The PDK used here is ASAP7 with modified .lib files: the timing, capacitance and power values were changed, while the .lef, .gds and wire RC files are unchanged. All results below are for the modified .lib, and differ from what the original PDK gives.

File: src/rtl/fpu_pkg.sv
// Shared constants and types for the FP add/sub back end (normalize, round, pack).
// Optional sticky-flag register in the top is enabled by FPU_PACK_STICKY_FLAGS_EN.
package fpu_pkg;

   localparam int SIG_W    = 24;
   localparam int SUM_W    = SIG_W + 4;
   localparam int MAN_W    = SIG_W - 1;
   localparam int EXP_W    = 8;
   localparam int EXP_BIAS = 127;
   localparam logic [EXP_W-1:0] EXP_MAX = 8'hFF;
   localparam int LZC_W    = $clog2(SUM_W);

   typedef struct packed {
      logic             sign;
      logic [EXP_W-1:0] exp;
      logic [MAN_W-1:0] man;
   } fp32_t;

   // Exponent carries one extra bit so a carry out of exponent 254 is not lost
   typedef struct packed {
      logic [SIG_W-1:0] sig;
      logic [EXP_W:0]   exp;
      logic             sign;
      logic [2:0]       grs;
      logic             special;
      logic [31:0]      specialVal;
   } s1_payload_t;

endpackage

File: src/rtl/fpu_lzc.sv
// Combinational leading-zero counter; count equals W when the input is all zero.
module fpu_lzc #(
   parameter int W  = 27,
   parameter int CW = $clog2(W + 1)
) (
   input  logic [W-1:0]  value_i,
   output logic [CW-1:0] count_o,
   output logic          allZero_o
);

   // Highest set bit wins because later loop iterations override earlier ones
   always_comb begin
      count_o = CW'(W);
      for (int i = 0; i < W; i++) begin
         if (value_i[i]) begin
            count_o = CW'(W - 1 - i);
         end
      end
   end

   assign allZero_o = ~|value_i;

endmodule

File: src/rtl/fpu_norm_round_pack.sv
// Normalize, RNE-round and pack the adder sum into an IEEE-754 single over two valid/ready stages.
// Define FPU_PACK_STICKY_FLAGS_EN to add flag_clr / sticky_flags accumulated exception flags.
module fpu_norm_round_pack
   import fpu_pkg::*;
(
   input  logic             clk,
   input  logic             rst_n,
   input  logic             in_valid,
   output logic             in_ready,
   input  logic [SUM_W-1:0] sum_sig,
   input  logic [EXP_W-1:0] exp_big,
   input  logic             sign_a,
   input  logic             sign_b_eff,
   input  logic             a_is_big_mag,
   input  logic             in_special,
   input  logic [31:0]      special_val,
   output logic             out_valid,
   input  logic             out_ready,
   output logic [31:0]      result,
   output logic             flag_ovf,
   output logic             flag_unf,
   output logic             flag_inx
`ifdef FPU_PACK_STICKY_FLAGS_EN
   ,
   input  logic             flag_clr,
   output logic [2:0]       sticky_flags
`endif
);

   logic              s1Valid_q;
   s1_payload_t       s1Payload_q, s1Payload_d;
   logic              outValid_q;
   fp32_t             result_q, resultD;
   logic [2:0]        flags_q, flagsD;
   logic              s2Adv;

   logic [SUM_W-2:0]  lowBits, shifted;
   logic [LZC_W-1:0]  lzCount, shamt, clampShift;
   logic              lzAllZero, clamp;

   logic              inc, inexact, tiny;
   logic [SIG_W:0]    sigRnd;
   logic [EXP_W:0]    expRnd;

   assign s2Adv    = !outValid_q | out_ready;
   assign in_ready = !s1Valid_q | s2Adv;

   assign lowBits = sum_sig[SUM_W-2:0];

   fpu_lzc #(.W(SUM_W - 1)) uLzc (
      .value_i   (lowBits),
      .count_o   (lzCount),
      .allZero_o (lzAllZero)
   );

   // Stage 1: normalize. When the left shift would push the exponent below 1,
   // the shift stops at exp_big-1 and the value is encoded as a subnormal.
   always_comb begin
      clamp       = ({3'b000, lzCount} >= exp_big);
      clampShift  = exp_big[LZC_W-1:0] - LZC_W'(1);
      shamt       = clamp ? ((exp_big == '0) ? '0 : clampShift) : lzCount;
      shifted     = lowBits << shamt;
      s1Payload_d            = '0;
      s1Payload_d.sign       = a_is_big_mag ? sign_a : sign_b_eff;
      s1Payload_d.special    = in_special;
      s1Payload_d.specialVal = special_val;
      if (!in_special) begin
         if (sum_sig[SUM_W-1]) begin
            s1Payload_d.sig = sum_sig[SUM_W-1:4];
            s1Payload_d.grs = {sum_sig[3], sum_sig[2], |sum_sig[1:0]};
            s1Payload_d.exp = {1'b0, exp_big} + 9'd1;
         end else if (lzAllZero) begin
            s1Payload_d.sign = sign_a & sign_b_eff;
         end else begin
            s1Payload_d.sig = shifted[SUM_W-2:3];
            s1Payload_d.grs = shifted[2:0];
            s1Payload_d.exp = clamp ? '0 : ({1'b0, exp_big} - {4'b0000, lzCount});
         end
      end
   end

   // Stage 2: round to nearest even. A subnormal that rounds up into the hidden
   // bit becomes the smallest normal, so its exponent field moves from 0 to 1.
   always_comb begin
      inexact = |s1Payload_q.grs;
      inc     = s1Payload_q.grs[2] & (s1Payload_q.grs[1] | s1Payload_q.grs[0] | s1Payload_q.sig[0]);
      sigRnd  = {1'b0, s1Payload_q.sig} + {{SIG_W{1'b0}}, inc};
      tiny    = (s1Payload_q.exp == '0);
      expRnd  = s1Payload_q.exp + {{EXP_W{1'b0}}, sigRnd[SIG_W]}
                + {{EXP_W{1'b0}}, tiny & sigRnd[SIG_W-1]};
      resultD.sign = s1Payload_q.sign;
      resultD.exp  = expRnd[EXP_W-1:0];
      resultD.man  = sigRnd[MAN_W-1:0];
      flagsD       = {1'b0, tiny & inexact, inexact};
      if (s1Payload_q.special) begin
         resultD = s1Payload_q.specialVal;
         flagsD  = 3'b000;
      end else if (expRnd >= {1'b0, EXP_MAX}) begin
         resultD.exp = EXP_MAX;
         resultD.man = '0;
         flagsD      = 3'b101;
      end
   end

   // Pipeline registers; the output stage holds its data while stalled
   always_ff @(posedge clk or negedge rst_n) begin
      if (!rst_n) begin
         s1Valid_q   <= 1'b0;
         s1Payload_q <= '0;
         outValid_q  <= 1'b0;
         result_q    <= '0;
         flags_q     <= '0;
      end else begin
         if (in_ready) begin
            s1Valid_q <= in_valid;
            if (in_valid) begin
               s1Payload_q <= s1Payload_d;
            end
         end
         if (s2Adv) begin
            outValid_q <= s1Valid_q;
            if (s1Valid_q) begin
               result_q <= resultD;
               flags_q  <= flagsD;
            end
         end
      end
   end

   assign out_valid = outValid_q;
   assign result    = result_q;
   assign flag_ovf  = flags_q[2];
   assign flag_unf  = flags_q[1];
   assign flag_inx  = flags_q[0];

`ifdef FPU_PACK_STICKY_FLAGS_EN
   logic [2:0] stickyFlags_q, stickyFlags_d;

   // A flag set in the same cycle as a clear survives the clear
   always_comb begin
      stickyFlags_d = (flag_clr ? 3'b000 : stickyFlags_q)
                      | ((outValid_q & out_ready) ? flags_q : 3'b000);
   end

   always_ff @(posedge clk or negedge rst_n) begin
      if (!rst_n) begin
         stickyFlags_q <= '0;
      end else begin
         stickyFlags_q <= stickyFlags_d;
      end
   end

   assign sticky_flags = stickyFlags_q;
`endif

endmodule

File: config.mk
export PLATFORM = asap7
export DESIGN_NAME = fpu_norm_round_pack
export DESIGN_NICKNAME = d
export VERILOG_FILES = /design/src/rtl/fpu_pkg.sv /design/src/rtl/fpu_lzc.sv /design/src/rtl/fpu_norm_round_pack.sv
export SDC_FILE = /design/constraint.sdc
export NUM_CORES = 1
export LEC_CHECK = 0
export BUFFER_PORTS_ARGS = -buffer_cell BUFx4_ASAP7_75t_R
export CAP_MARGIN = 20
export CORE_MARGIN = 1
export CORE_UTILIZATION = 60
export CORNER = TC
export DETAILED_ROUTE_END_ITERATION = 12
export PLACE_DENSITY = 0.83
export SETUP_SLACK_MARGIN = 50.0
export SLEW_MARGIN = 0
export SYNTH_ARGS = -nofsm -noshare
export SYNTH_HDL_FRONTEND = slang
export SYNTH_SLANG_ARGS = --single-unit
export TC_NLDM_LIB_FILES = /design/modified/asap7sc7p5t_AO_RVT_TT_nldm_211120.lib /design/modified/asap7sc7p5t_INVBUF_RVT_TT_nldm_220122.lib /design/modified/asap7sc7p5t_OA_RVT_TT_nldm_211120.lib /design/modified/asap7sc7p5t_SIMPLE_RVT_TT_nldm_211120.lib /design/modified/asap7sc7p5t_SEQ_RVT_TT_nldm_220123.lib
export TNS_END_PERCENT = 50
File: constraint.sdc
# times in ps, capacitances in fF
create_clock -name clk -period 705 [get_ports clk]
set_clock_uncertainty 5 [all_clocks]
set_input_delay 176.25 -clock clk [delete_from_list [all_inputs] [get_ports clk]]
set_output_delay 176.25 -clock clk [all_outputs]
set_load 2 [all_outputs]
File: asap7_excerpts/config.mk
# Some lines of asap7/config.mk
# The design's config.mk overrides what is set with ?=.
export DONT_USE_CELLS          = *x1p*_ASAP7* *xp*_ASAP7*
export DONT_USE_CELLS          += SDF* ICG*
export PLACE_DENSITY ?= 0.60
export MIN_ROUTING_LAYER       ?= M2
export MIN_CLK_ROUTING_LAYER   ?= M4
export MAX_ROUTING_LAYER       ?= M7
File: asap7_excerpts/tech.lef
# Some lines of asap7/lef/asap7_tech_1x_201209.lef
LAYER M2
  TYPE ROUTING ;
  DIRECTION HORIZONTAL ;
  WIDTH 0.018 ;
  PITCH 0.045 0.036 ;
END M2
LAYER M3
  TYPE ROUTING ;
  DIRECTION VERTICAL ;
  PITCH 0.036 ;
  WIDTH 0.018 ;
END M3
LAYER M4
  TYPE ROUTING ;
  DIRECTION HORIZONTAL ;
  PITCH 0.048 ;
  WIDTH 0.024 ;
END M4
LAYER M5
  TYPE ROUTING ;
  DIRECTION VERTICAL ;
  PITCH 0.048 ;
  WIDTH 0.024 ;
END M5
LAYER M6
  TYPE ROUTING ;
  DIRECTION HORIZONTAL ;
  PITCH 0.064 ;
  WIDTH 0.032 ;
END M6
LAYER M7
  TYPE ROUTING ;
  DIRECTION VERTICAL ;
  PITCH 0.064 ;
  WIDTH 0.032 ;
  TYPE ROUTING ;
  DIRECTION VERTICAL ;
END M7
# Some lines of asap7/lef/asap7sc7p5t_28_R_1x_220121a.lef
SITE asap7sc7p5t
  CLASS CORE ;
  SIZE 0.054 BY 0.270 ;
END asap7sc7p5t
File: asap7_excerpts/setRC.tcl
# Some lines of asap7/setRC.tcl
# kohm/um and fF/um, for estimates until the routed wires are extracted.
set_layer_rc -layer M2 -resistance 4.62311E-02 -capacitance 1.84542E-01
set_layer_rc -layer M3 -resistance 3.63251E-02 -capacitance 1.53955E-01
set_layer_rc -layer M4 -resistance 2.03083E-02 -capacitance 1.89434E-01
set_layer_rc -layer M5 -resistance 1.93005E-02 -capacitance 1.71593E-01
set_layer_rc -layer M6 -resistance 1.18619E-02 -capacitance 1.76146E-01
set_layer_rc -layer M7 -resistance 1.25311E-02 -capacitance 1.47030E-01
set_wire_rc -signal -resistance 3.23151E-02 -capacitance 1.73323E-01
set_wire_rc -clock -resistance 5.13971E-02 -capacitance 1.44549E-01
File: asap7_excerpts/modified/cells.lib
/* modified .lib: these are not the original PDK's values */
/* An excerpt, not the whole library; the values are the modified ones that the flow read. Cells:
   for some kinds of gate, the type with the most total area after synthesis of run 1. It also
   covers part of the worst setup path after layout of run 1. Some of that path's arcs have their
   delay table, with only the index points near the path's slews and loads. Where several tables fit
   an arc's edges, the slowest sets its delay; tables that set no delay on this path are left out.
   The other tables are samples, cut to their first index points. Units and nominal conditions, the
   same in each file, are given once. Everything else is left out. */
/* /design/modified/asap7sc7p5t_AO_RVT_TT_nldm_211120.lib (modified) */
library (asap7sc7p5t_AO_RVT_TT_nldm_211120) {
  delay_model : table_lookup;
  capacitive_load_unit (1,ff);
  leakage_power_unit : "1pW";
  time_unit : "1ps";
  voltage_unit : "1V";
  nom_voltage : 0.7;
  lu_table_template (delay_template_7x7_x1) {
    variable_1 : input_net_transition;
    variable_2 : total_output_net_capacitance;
  }
  power_lut_template (power_template_7x7_x1) {
    variable_1 : input_transition_time;
    variable_2 : total_output_net_capacitance;
  }
  cell (AO21x1_ASAP7_75t_R) {
    area : 0.08748;
    leakage_power () {
      value : 99.4931;
    }
    pin (Y) {
      direction : output;
      function : "(A1 * A2) + (B)";
      timing () {
        related_pin : "A2";
        timing_sense : positive_unate;
        timing_type : combinational;
        cell_fall (delay_template_7x7_x1) {
          index_1 ("5, 10, 20");
          index_2 ("2.88, 5.76, 11.52");
          values ( \
            "27.9602, 37.8964, 57.2277", \
            "29.321, 39.2634, 58.6034", \
            "32.5149, 42.4744, 61.8486" \
          );
        }
      }
      internal_power () {
        related_pin : "B";
        when : "(!A1 * !A2)";
        rise_power (power_template_7x7_x1) {
          index_1 ("5, 10");
          index_2 ("0.72, 1.44, 2.88");
          values ( \
            "0.0889434, 0.0925109, 0.0954316", \
            "0.0852826, 0.0886486, 0.0916766" \
          );
        }
      }
    }
    pin (A1) {
      direction : input;
      capacitance : 0.400338;
    }
    pin (A2) {
      direction : input;
      capacitance : 0.410414;
    }
    pin (B) {
      direction : input;
      capacitance : 0.410931;
    }
  }
  cell (AO32x1_ASAP7_75t_R) {
    area : 0.11664;
    pin (Y) {
      direction : output;
      function : "(A1 * A2 * A3) + (B1 * B2)";
      timing () {
        related_pin : "B1";
        timing_sense : positive_unate;
        timing_type : combinational;
        when : "(A1 * A2 * !A3 * B2)";
        cell_rise (delay_template_7x7_x1) {
          index_1 ("10, 20");
          index_2 ("0.72, 1.44");
          values ( \
            "25.1294, 29.2054", \
            "28.3176, 32.3585" \
          );
        }
      }
    }
    pin (A1) {
      direction : input;
      capacitance : 0.361727;
    }
    pin (A2) {
      direction : input;
      capacitance : 0.300148;
    }
    pin (A3) {
      direction : input;
      capacitance : 0.335035;
    }
    pin (B1) {
      direction : input;
      capacitance : 0.318997;
    }
    pin (B2) {
      direction : input;
      capacitance : 0.288816;
    }
  }
}
/* /design/modified/asap7sc7p5t_INVBUF_RVT_TT_nldm_220122.lib (modified) */
library (asap7sc7p5t_INVBUF_RVT_TT_nldm_211120) {
  lu_table_template (delay_template_7x7_x1) {
    variable_1 : input_net_transition;
    variable_2 : total_output_net_capacitance;
  }
  power_lut_template (power_template_7x7_x1) {
    variable_1 : input_transition_time;
    variable_2 : total_output_net_capacitance;
  }
  cell (BUFx2_ASAP7_75t_R) {
    area : 0.0729;
    leakage_power () {
      value : 140.519;
    }
    pin (Y) {
      direction : output;
      function : "A";
      internal_power () {
        related_pin : "A";
        rise_power (power_template_7x7_x1) {
          index_1 ("5, 10, 20");
          index_2 ("1.44, 2.88, 5.76");
          values ( \
            "0.112965, 0.118368, 0.123246", \
            "0.110596, 0.11555, 0.121074", \
            "0.105665, 0.108827, 0.112374" \
          );
        }
      }
    }
    pin (A) {
      direction : input;
      capacitance : 0.523593;
    }
  }
  cell (BUFx4_ASAP7_75t_R) {
    area : 0.10206;
    pin (Y) {
      direction : output;
      function : "A";
      timing () {
        related_pin : "A";
        timing_sense : positive_unate;
        timing_type : combinational;
        cell_fall (delay_template_7x7_x1) {
          index_1 ("5, 10");
          index_2 ("5.76, 11.52");
          values ( \
            "31.3747, 37.6101", \
            "33.0953, 39.3316" \
          );
        }
      }
    }
    pin (A) {
      direction : input;
      capacitance : 0.527976;
    }
  }
  cell (INVx1_ASAP7_75t_R) {
    area : 0.04374;
    leakage_power () {
      value : 48.6009;
    }
    pin (Y) {
      direction : output;
      function : "!A";
      timing () {
        related_pin : "A";
        timing_sense : negative_unate;
        timing_type : combinational;
        cell_rise (delay_template_7x7_x1) {
          index_1 ("5, 10");
          index_2 ("0.72, 1.44, 2.88");
          values ( \
            "5.73293, 8.16824, 12.9277", \
            "7.22047, 9.6412, 14.3697" \
          );
        }
      }
    }
    pin (A) {
      direction : input;
      capacitance : 0.51454;
    }
  }
}
/* /design/modified/asap7sc7p5t_OA_RVT_TT_nldm_211120.lib (modified) */
library (asap7sc7p5t_OA_RVT_TT_nldm_211120) {
  lu_table_template (delay_template_7x7_x1) {
    variable_1 : input_net_transition;
    variable_2 : total_output_net_capacitance;
  }
  cell (OA211x2_ASAP7_75t_R) {
    area : 0.11664;
    pin (Y) {
      direction : output;
      function : "(A1 * B * C) + (A2 * B * C)";
      timing () {
        related_pin : "B";
        timing_sense : positive_unate;
        timing_type : combinational;
        when : "(A1 * A2 * C)";
        cell_fall (delay_template_7x7_x1) {
          index_1 ("20, 40");
          index_2 ("1.44, 2.88, 5.76");
          values ( \
            "48.9657, 53.874, 61.7229", \
            "58.2279, 63.0713, 70.9823" \
          );
        }
      }
    }
    pin (A1) {
      direction : input;
      capacitance : 0.400235;
    }
    pin (A2) {
      direction : input;
      capacitance : 0.423865;
    }
    pin (B) {
      direction : input;
      capacitance : 0.322926;
    }
    pin (C) {
      direction : input;
      capacitance : 0.331652;
    }
  }
  cell (OAI21x1_ASAP7_75t_R) {
    area : 0.11664;
    leakage_power () {
      value : 205.925;
    }
    pin (Y) {
      direction : output;
      function : "(!A1 * !A2) + (!B)";
    }
    pin (A1) {
      direction : input;
      capacitance : 0.912168;
    }
    pin (A2) {
      direction : input;
      capacitance : 0.781048;
    }
    pin (B) {
      direction : input;
      capacitance : 1.02557;
    }
  }
}
/* /design/modified/asap7sc7p5t_SIMPLE_RVT_TT_nldm_211120.lib (modified) */
library (asap7sc7p5t_SIMPLE_RVT_TT_nldm_211120) {
  lu_table_template (delay_template_7x7_x1) {
    variable_1 : input_net_transition;
    variable_2 : total_output_net_capacitance;
  }
  cell (AND3x1_ASAP7_75t_R) {
    area : 0.08748;
    leakage_power () {
      value : 107.813;
    }
    pin (Y) {
      direction : output;
      function : "(A * B * C)";
      timing () {
        related_pin : "C";
        timing_sense : positive_unate;
        timing_type : combinational;
        cell_rise (delay_template_7x7_x1) {
          index_1 ("5, 10, 20, 40");
          index_2 ("1.44, 2.88");
          values ( \
            "18.9352, 23.4636", \
            "19.6187, 24.1415", \
            "20.8378, 25.3497", \
            "22.9333, 27.5129" \
          );
        }
      }
    }
    pin (A) {
      direction : input;
      capacitance : 0.477702;
    }
    pin (B) {
      direction : input;
      capacitance : 0.447942;
    }
    pin (C) {
      direction : input;
      capacitance : 0.447355;
    }
  }
  cell (MAJx2_ASAP7_75t_R) {
    area : 0.13122;
    leakage_power () {
      value : 306.76;
    }
    pin (Y) {
      direction : output;
      function : "(A * B) + (A * C) + (B * C)";
      timing () {
        related_pin : "A";
        timing_sense : positive_unate;
        timing_type : combinational;
        cell_rise (delay_template_7x7_x1) {
          index_1 ("5, 10, 20");
          index_2 ("1.44, 2.88, 5.76");
          values ( \
            "22.8968, 26.9598, 33.8584", \
            "24.4554, 28.5103, 35.4086", \
            "27.8732, 31.9122, 38.8097" \
          );
        }
      }
    }
    pin (A) {
      direction : input;
      capacitance : 0.507975;
    }
    pin (B) {
      direction : input;
      capacitance : 0.958553;
    }
    pin (C) {
      direction : input;
      capacitance : 0.815159;
    }
  }
  cell (NAND2x1_ASAP7_75t_R) {
    area : 0.08748;
    leakage_power () {
      value : 163.312;
    }
    pin (Y) {
      direction : output;
      function : "(!A) + (!B)";
      timing () {
        related_pin : "A";
        timing_sense : negative_unate;
        timing_type : combinational;
        cell_rise (delay_template_7x7_x1) {
          index_1 ("5, 10");
          index_2 ("0.72, 1.44, 2.88");
          values ( \
            "9.33939, 12.0072, 17.2105", \
            "10.8833, 13.6386, 18.8246" \
          );
        }
      }
    }
    pin (A) {
      direction : input;
      capacitance : 0.940674;
    }
    pin (B) {
      direction : input;
      capacitance : 0.940814;
    }
  }
  cell (NOR2x1_ASAP7_75t_R) {
    area : 0.08748;
    leakage_power () {
      value : 104.22;
    }
    pin (Y) {
      direction : output;
      function : "(!A * !B)";
      timing () {
        related_pin : "A";
        timing_sense : negative_unate;
        timing_type : combinational;
        cell_rise (delay_template_7x7_x1) {
          index_1 ("5, 10");
          index_2 ("0.72, 1.44, 2.88");
          values ( \
            "7.40693, 9.64603, 14.0571", \
            "8.60691, 10.8637, 15.2977" \
          );
        }
      }
    }
    pin (A) {
      direction : input;
      capacitance : 0.771047;
    }
    pin (B) {
      direction : input;
      capacitance : 0.783229;
    }
  }
  cell (OR3x1_ASAP7_75t_R) {
    area : 0.08748;
    leakage_power () {
      value : 90.8836;
    }
    pin (Y) {
      direction : output;
      function : "(A) + (B) + (C)";
    }
    pin (A) {
      direction : input;
      capacitance : 0.550103;
    }
    pin (B) {
      direction : input;
      capacitance : 0.514348;
    }
    pin (C) {
      direction : input;
      capacitance : 0.514614;
    }
  }
  cell (OR4x1_ASAP7_75t_R) {
    area : 0.10206;
    pin (Y) {
      direction : output;
      function : "(A) + (B) + (C) + (D)";
      timing () {
        related_pin : "D";
        timing_sense : positive_unate;
        timing_type : combinational;
        cell_fall (delay_template_7x7_x1) {
          index_1 ("5, 10");
          index_2 ("1.44, 2.88");
          values ( \
            "28.9288, 33.614", \
            "29.6374, 34.3219" \
          );
        }
      }
    }
    pin (A) {
      direction : input;
      capacitance : 0.554443;
    }
    pin (B) {
      direction : input;
      capacitance : 0.513225;
    }
    pin (C) {
      direction : input;
      capacitance : 0.509433;
    }
    pin (D) {
      direction : input;
      capacitance : 0.527526;
    }
  }
  cell (TIEHIx1_ASAP7_75t_R) {
    area : 0.04374;
    leakage_power () {
      value : 1.18372;
    }
    pin (H) {
      direction : output;
      function : "1";
    }
  }
  cell (XNOR2x2_ASAP7_75t_R) {
    area : 0.16038;
    leakage_power () {
      value : 217.614;
    }
    pin (Y) {
      direction : output;
      function : "(A * B) + (!A * !B)";
    }
    pin (A) {
      direction : input;
      capacitance : 0.787851;
    }
    pin (B) {
      direction : input;
      capacitance : 0.761682;
    }
  }
  cell (XOR2x2_ASAP7_75t_R) {
    area : 0.16038;
    pin (Y) {
      direction : output;
      function : "(A * !B) + (!A * B)";
      timing () {
        related_pin : "B";
        timing_sense : negative_unate;
        timing_type : combinational;
        when : "A";
        cell_rise (delay_template_7x7_x1) {
          index_1 ("40, 80");
          index_2 ("1.44, 2.88, 5.76");
          values ( \
            "55.3919, 60.2889, 68.5503", \
            "66.042, 70.8528, 79.1079" \
          );
        }
      }
    }
    pin (A) {
      direction : input;
      capacitance : 0.745878;
    }
    pin (B) {
      direction : input;
      capacitance : 0.787345;
    }
  }
}
/* /design/modified/asap7sc7p5t_SEQ_RVT_TT_nldm_220123.lib (modified) */
library (asap7sc7p5t_SEQ_RVT_TT_nldm_220123) {
  lu_table_template (delay_template_7x7) {
    variable_1 : input_net_transition;
    variable_2 : total_output_net_capacitance;
  }
  power_lut_template (passive_power_template_7x1) {
    variable_1 : input_transition_time;
  }
  cell (DFFASRHQNx1_ASAP7_75t_R) {
    area : 0.37908;
    leakage_power () {
      value : 372.236;
    }
    pin (QN) {
      direction : output;
      function : "IQN";
      timing () {
        related_pin : "CLK";
        timing_sense : non_unate;
        timing_type : rising_edge;
        cell_rise (delay_template_7x7) {
          index_1 ("5, 10");
          index_2 ("0.72, 1.44, 2.88");
          values ( \
            "46.6703, 51.3901, 59.1515", \
            "48.2397, 52.958, 60.7247" \
          );
        }
      }
    }
    pin (CLK) {
      direction : input;
      capacitance : 0.472157;
      internal_power () {
        when : "(!D * !RESETN * !SETN * !QN)";
        rise_power (passive_power_template_7x1) {
          index_1 ("5, 10");
          values ( \
            "0.296386, 0.29316" \
          );
        }
      }
    }
    pin (D) {
      direction : input;
      capacitance : 0.572913;
    }
    pin (RESETN) {
      direction : input;
      capacitance : 0.754586;
    }
    pin (SETN) {
      direction : input;
      capacitance : 1.10104;
    }
    ff (IQN,IQNN) {
      clear : "!SETN";
      clocked_on : "CLK";
      next_state : "!D";
      preset : "!RESETN";
    }
  }
}
Results with the modified .lib:
==> Cells and area after synthesis of run 1, for the excerpt's cell types <==
{ "synth_cells_by_type": {"columns": ["lib_cell", "count", "area_um2"], "rows": [
  ["DFFASRHQNx1", 107, 40.562],
  ["AO21x1", 110, 9.623],
  ["BUFx2", 113, 8.238],
  ["INVx1", 117, 5.118],
  ["NOR2x1", 53, 4.636],
  ["OAI21x1", 38, 4.432],
  ["AND3x1", 49, 4.287],
  ["NAND2x1", 42, 3.674],
  ["OR3x1", 39, 3.412],
  ["XNOR2x2", 16, 2.566],
  ["OA211x2", 19, 2.216],
  ["OR4x1", 14, 1.429],
  ["AO32x1", 12, 1.400],
  ["XOR2x2", 8, 1.283],
  ["MAJx2", 3, 0.394],
  ["TIEHIx1", 1, 0.044],
  ["other types (25)", 268, 34.088],
  ["all cells", 1009, 127.400]
]} }

==> Cell delays on the worst setup path of the routed design of run 1 <==
Extracted parasitics: loads include the wires, and delays are computed at the effective capacitance, not at the whole load.
{ "layout_path_start": {"kind": "input port to flip-flop", "input_arrival_ps": 176.2} }
{ "layout_arcs": {"columns": ["lib_cell", "arc", "edges", "wire_delay_in_ps", "input_slew_ps", "load_cap_fF", "cell_delay_ps", "out_arrival_ps"], "rows": [
  ["BUFx4", "A -> Y", "fall -> fall", 0.0, 0.1, 6.01, 29.6, 205.9],
  ["OR4x1", "C -> Y", "fall -> fall", 0.8, 20.0, 0.57, 27.1, 233.8],
  ["OR4x1", "D -> Y", "fall -> fall", 0.0, 9.0, 1.65, 30.1, 263.9],
  ["AO21x1", "A2 -> Y", "fall -> fall", 0.2, 14.9, 4.91, 37.5, 301.7],
  ["XOR2x2", "B -> Y", "fall -> rise", 0.8, 40.5, 1.52, 55.8, 358.2],
  ["AND3x1", "C -> Y", "rise -> rise", 0.1, 17.1, 2.24, 22.9, 381.2],
  ["AND3x1", "C -> Y", "rise -> rise", 0.2, 18.7, 1.72, 21.5, 402.9],
  ["AO211x2", "A2 -> Y", "rise -> rise", 0.1, 15.4, 2.39, 32.5, 435.5],
  ["AO32x1", "B1 -> Y", "rise -> rise", 0.2, 18.1, 1.28, 30.8, 466.4],
  ["BUFx6f", "A -> Y", "rise -> rise", 0.1, 19.3, 19.09, 30.1, 496.6],
  ["AO22x1", "A2 -> Y", "rise -> rise", 6.0, 41.4, 1.60, 37.5, 540.1],
  ["OA22x2", "A2 -> Y", "rise -> rise", 0.1, 21.4, 3.78, 39.1, 579.3],
  ["AOI221x1", "A2 -> Y", "rise -> fall", 0.7, 29.4, 0.37, 19.4, 599.3],
  ["OA211x2", "B -> Y", "fall -> fall", 0.0, 25.3, 0.95, 49.8, 649.1],
  ["AOI221x1", "B2 -> Y", "fall -> rise", 0.1, 16.6, 0.80, 17.6, 666.8]
]} }
{ "layout_path_end": {"arrival_time_ps": 666.9, "required_time_ps": 750.7, "path_slack_ps": 83.8} }

Results with the modified .lib:
==> impl_metrics.env, run 1 <==
export IMPL_status="completed"
export IMPL_cts_resized=0
export IMPL_ir_drop_mv=1.09
export IMPL_antenna_cells=0
export IMPL_end_kind="flop"
export IMPL_maxSlewViolCount=0
export IMPL_ys_async_sr_fraction=1.00
export IMPL_critPathArrivalTime_ps=667
export IMPL_crit_fanout=31
export IMPL_vias_per_cell=8.10
export IMPL_grt_pass1_wl_mm=4.56
export IMPL_drc_errors=0
export IMPL_power_uw=486
export IMPL_synthCells=1009
export IMPL_syn_area_um2=127
export IMPL_final_common_cell="BUFx4"
export IMPL_max_freq_ghz=1.61
export IMPL_timing_hold_ws_ps=47.3
export IMPL_cts_hold_buf=0
export IMPL_num_rows=53
export IMPL_pwr_density_cell_nw_per_um2=3450
export IMPL_clk_latency_ps=73
export IMPL_start_util=0.613
export IMPL_startpoint_type="primary input"
export IMPL_required_ps=751
export IMPL_finalSetupTns_ps=0
export IMPL_postCtsSetupRepairBufs=0
export IMPL_yosys_register_bits=107
export IMPL_dpl_hpwl_mm=2.20
export IMPL_drt_initial_drc_count=344
export IMPL_cts_root_buf="BUFx4"
export IMPL_overflow=0
export IMPL_ys_flop_type="DFFASRHQNx1"
export IMPL_worstSetupPathType="in -> reg"
export IMPL_seq_area_frac_synth=0.318
export IMPL_setup_viol=0
export IMPL_place_area_um2=139
export IMPL_hold_class="reg -> reg"
export IMPL_die_h_um=16.6
export IMPL_finalCriticalPeriod_ps=621
export IMPL_grt_pass1_vias=8997
export IMPL_grt_max_degree=76
export IMPL_final_hold_viol_count=0
export IMPL_num_io_pins=113
export IMPL_leakagePower_nw=110
export IMPL_layout_common_cells="BUFx4 (121), INVx1 (118), AO21x1 (110)"
export IMPL_slew_headroom=0.233
export IMPL_r2r_slack_ps=122
export IMPL_finalNetCount=1212
export IMPL_io_buffers=112
export IMPL_area_delta_synth_final_pct=10.7
export IMPL_die_w_um=16.6
export IMPL_synth_cell_type_count=41
export IMPL_rsz0062_at_grt="no"
export IMPL_first_pass_iters=4
export IMPL_via_count=10100
export IMPL_period_share=0.881
export IMPL_path_clk_slew_ps=33
export IMPL_coreArea_um2=208
export IMPL_h_tree_depth=3
export IMPL_maxCapViolCount=0
export IMPL_place_congestion=0.622
export IMPL_dieArea_um2=275
export IMPL_post_drt_wl_per_cell_um=2.32
export IMPL_cts_tree="built"
export IMPL_finish_instance_area_um2=141
export IMPL_drt_wl_total_mm=2.88
export IMPL_ant_nets=0
export IMPL_clk_path_buf_depth=2
export IMPL_postSynthAreaPerCell_um2=0.126
export IMPL_groute_usage_overall=0.125
export IMPL_drive_above_1_share=0.290
export IMPL_cts_sinks=107
export IMPL_worst_pin_slew_ps=245
export IMPL_yosys_warnings=1
export IMPL_cts_buffers_inserted=9
==> registers in the layout, summed over array words and instances, names as in the netlist <==
signal / count
out_valid: 1
s1Valid_q: 1
flags_q: 3
result: 32
s1Payload_q: 70
==> where the power goes <==
| part | internal, mW | switching, mW | total [mW] |
|---|---|---|---|
| Clock | 0.0206 | 0.0592 | 0.0798 |
| Sequential | 0.202 | 0.0210 | 0.223 |
| Combinational | 0.0857 | 0.0974 | 0.183 |
| Total | 0.308 | 0.178 | 0.486 |
==> through the flow <==
stage                util  worst slack (ps)  instances
floorplan               -              58.7       1115
global placement    0.670              27.3       1230
detailed placement  0.670              18.6       1230
CTS                 0.678              94.1       1245
global route        0.678              77.2       1245
finish              0.678              83.8       1245
==> area by class of cell <==
type                            count  area, um2
Sequential cell                   107       40.6
Inverter                          117       5.12
Fill cell                        1135       66.8
Tie cell                          107       4.68
Clock buffer                       11       1.15
Multi-Input combinational cell    661       72.5
Timing Repair Buffer              132       13.4
Tap cell                          106       3.09
Clock inverter                      4      0.554
==> worst paths after layout <==
kind,from,end,cells after the start
setup / recovery,sum_sig[7],s1Payload_q[63]$_DFFE_PN0P_,15
hold reg to reg,result[30]$_DFFE_PN0P_,result[30]$_DFFE_PN0P_,1
max in group asynchronous,rst_n,s1Payload_q[17]$_DFFE_PN0P_,2
hold / removal,result[30]$_DFFE_PN0P_,result[30]$_DFFE_PN0P_,1
setup reg to reg,s1Payload_q[49]$_DFFE_PN0P_,result[16]$_DFFE_PN0P_,14
min in group asynchronous,rst_n,s1Payload_q[52]$_DFFE_PN0P_,1
==> synth_stat cells (2+ instances only) <==
cell type	instances	area share
OR2x2	16	0.011
AO221x1	31	0.035
AO22x1	13	0.013
AO31x2	2	0.0037
OA21x2	39	0.031
INVx1	117	0.040
AND4x1	15	0.012
XNOR2x2	16	0.020
OR3x1	39	0.027
AOI221x1	7	0.011
BUFx2	113	0.065
MAJx2	3	0.0031
AO32x1	12	0.011
OAI22x1	13	0.015
BUFx3	9	0.0062
DFFASRHQNx1	107	0.32
OA22x2	30	0.034
AOI22x1	5	0.0057
OAI21x1	38	0.035
AND3x1	49	0.034
OA211x2	19	0.017
AND2x2	32	0.022
AO21x1	110	0.076
NOR3x1	2	0.0025
OR4x1	14	0.011
AOI21x1	15	0.014
XOR2x2	8	0.010
AOI211x1	7	0.0096
NOR2x1	53	0.036
NAND2x1	42	0.029
AO222x2	17	0.023
OR5x1	7	0.0064
==> logic make-up after synthesis <==
logic type / Yosys count / share of synthesized area
other: 1 / 0.000343
AOI/OAI and AO/OA: 360 / 0.339
adders and majority gates: 4 / 0.00469
DFF: 107 / 0.318
and+or+nand+nor: 271 / 0.193
xor gates and xnor gates: 26 / 0.0330
buffers and inverters: 240 / 0.112
==> worst max-delay path, cell delays in order <==
cell and delay, ps:
BUFx4 30, OR4x1 27, OR4x1 30, AO21x1 38, XOR2x2 56, AND3x1 23, AND3x1 22, AO211x2 32
AO32x1 31, BUFx6f 30, AO22x1 38, OA22x2 39, AOI221x1 19, OA211x2 50, AOI221x1 18
==> metal layers <==
layer,track usage,up-vias,wire [um]
M2,0.309,5460,1000
M1,-,3708,-
M6,0,0,0
M4,0.0250,84,387
M5,0.0335,0,89
M7,0,-,0
M3,0.246,838,1400
(Power assumes the default switching activity.)
==> run 2, diff against run 1 <==
--- a/config.mk
+++ b/config.mk
@@ -8,10 +8,10 @@
 export BUFFER_PORTS_ARGS = -buffer_cell BUFx4_ASAP7_75t_R
 export CAP_MARGIN = 20
 export CORE_MARGIN = 1
-export CORE_UTILIZATION = 60
+export CORE_UTILIZATION = 40
 export CORNER = TC
 export DETAILED_ROUTE_END_ITERATION = 12
-export PLACE_DENSITY = 0.83
+export HOLD_SLACK_MARGIN = 2.0
 export SETUP_SLACK_MARGIN = 50.0
 export SLEW_MARGIN = 0
 export SYNTH_ARGS = -nofsm -noshare
Results with the modified .lib:
==> impl_metrics.env, run 2 (synthesis results as in run 1) <==
export IMPL_startpoint_type="primary input"
export IMPL_place_congestion=0.632
export IMPL_h_tree_depth=3
export IMPL_power_frac_seq=0.453
export IMPL_num_io_pins=113
export IMPL_maxCapViolCount=0
export IMPL_required_ps=751
export IMPL_grt_pass1_wl_mm=4.79
export IMPL_die_h_um=19.8
export IMPL_cts_hold_buf=0
export IMPL_postCtsSetupRepairBufs=0
export IMPL_swShare=0.371
export IMPL_cts_tree="built"
export IMPL_groute_usage_overall=0.0963
export IMPL_final_common_cell="BUFx4"
export IMPL_combPwrFrac=0.376
export IMPL_timing_hold_ws_ps=46.8
export IMPL_clk_path_buf_depth=2
export IMPL_drive_above_1_share=0.292
export IMPL_period_share=0.883
export IMPL_postLayoutCoreUtil=0.454
export IMPL_worstSetupPathType="in -> reg"
export IMPL_largest_reg_flops=70
export IMPL_drc_errors=0
export IMPL_grt_pass1_vias=8690
export IMPL_via_count=10000
export IMPL_regArea_um2=40.6
export IMPL_io_buffers=112
export IMPL_leakagePower_nw=110
export IMPL_start_util=0.407
export IMPL_fillCellCount=1672
export IMPL_hold_class="reg -> reg"
export IMPL_clock_power_share=0.171
export IMPL_first_pass_iters=4
export IMPL_m2_length_mm=1.32
export IMPL_end_kind="flop"
export IMPL_slew_headroom=0.235
export IMPL_clk_latency_ps=73
export IMPL_cts_root_buf="BUFx4"
export IMPL_finalCriticalPeriod_ps=623
export IMPL_setup_viol=0
export IMPL_num_rows=65
export IMPL_finalNetCount=1213
export IMPL_final_hold_viol_count=0
export IMPL_dpl_hpwl_mm=2.43
export IMPL_cts_sinks=107
export IMPL_die_w_um=19.8
export IMPL_drt_wl_total_mm=3.19
export IMPL_overflow=0
export IMPL_ir_drop_mv=0.960
export IMPL_layout_common_cells="BUFx4 (121), INVx1 (117), AO21x1 (110)"
export IMPL_antenna_cells=0
export IMPL_multi_input_area_um2=72.5
export IMPL_p_sw_uw=183
export IMPL_status="completed"
export IMPL_placed_cells=1255
export IMPL_p_int_uw=309
export IMPL_dieArea_um2=394
export IMPL_max_freq_ghz=1.61
export IMPL_crit_fanout=31
export IMPL_worst_pin_slew_ps=245
export IMPL_rsz0062_at_grt="no"
export IMPL_drt_initial_drc_count=342
export IMPL_dr_wl_m4_um=305
export IMPL_post_drt_wl_per_cell_um=2.51
export IMPL_critPathArrivalTime_ps=669
export IMPL_cts_buffers_inserted=9
export IMPL_vias_per_cell=7.89
export IMPL_area_delta_synth_final_pct=11.4
export IMPL_regMostFlops="s1Payload_q"
export IMPL_ant_nets=0
export IMPL_coreArea_um2=313
export IMPL_pwr_density_cell_nw_per_um2=3470
export IMPL_finalSetupTns_ps=0
export IMPL_maxSlewViolCount=0
export IMPL_cts_resized=0
export IMPL_path_clk_slew_ps=34
export IMPL_grt_max_degree=77
export IMPL_dr_wl_m3_mm=1.49
export IMPL_stdcell_count=1271
## run 2: cell count changes in the layout (fill, tap and decap cells not counted)
cell | previous run | this run
INVx4 | 0 | 1
INVx5 | 0 | 1
INVx1 | 118 | 117
BUFx3 | 17 | 18
## run 2: worst paths after layout
check	startpoint	end	slack, ps	cells after the start
max in group asynchronous	rst_n	s1Payload_q[22]$_DFFE_PN0P_	396	2
worst max register to register	s1Payload_q[48]$_DFFE_PN0P_	result[25]$_DFFE_PN0P_	117	14
worst min register to register	result[24]$_DFFE_PN0P_	result[24]$_DFFE_PN0P_	47	1
worst min-delay path	result[24]$_DFFE_PN0P_	result[24]$_DFFE_PN0P_	47	1
min in group asynchronous	rst_n	result[30]$_DFFE_PN0P_	127	1
worst max-delay path	sum_sig[9]	s1Payload_q[63]$_DFFE_PN0P_	82	15
## run 2: through the flow
stage | worst slack (ps) | power, mW | cell area, um2
6_report | 82.4 | 0.492 | 142
5_1_grt | 73.7 | 0.511 | 142
4_1_cts | 90.8 | 0.494 | 142
3_5_place_dp | 12.4 | 0.413 | 140
3_3_place_gp | 18.9 | 0.412 | 140
2_1_floorplan | 58.7 | 0.369 | 132
## run 2: cell type report
cell class,count,area share
repair buffers,133,0.0947
flip-flops and latches,107,0.286
inverters,117,0.0361
clock buffers,11,0.00811
multi-input cells,661,0.511
well taps,130,0.0267
tie cells,107,0.0330
clock inverters,5,0.00493
## run 2: routing by layer
metal  track usage  vias to the layer above  share of wire
M2           0.248                     5613           0.42
M5          0.0163                        0          0.021
M3           0.186                      632           0.47
M6               0                        0              0
M1               -                     3711              -
M4          0.0203                       70          0.096
M7               0                        -              0
## run 2: power groups by stage
stage	clock, mW	sequential (mW)	combinational [mW]
5_1_grt	0.0907	0.225	0.195
3_3_place_gp	0	0.228	0.184
2_1_floorplan	0	0.224	0.145
4_1_cts	0.0859	0.223	0.185
3_5_place_dp	0	0.228	0.185
6_report	0.0840	0.223	0.185
## run 2: critical path: stages
cell      delay, ps
BUFx4            29
OR4x1            27
OR4x1            30
AO21x1           37
XOR2x2           55
AND3x1           23
AND3x1           22
AO211x2          32
AO32x1           31
BUFx6f           30
AO22x1           39
OA22x2           40
AOI221x1         20
OA211x2          51
AOI221x1         17
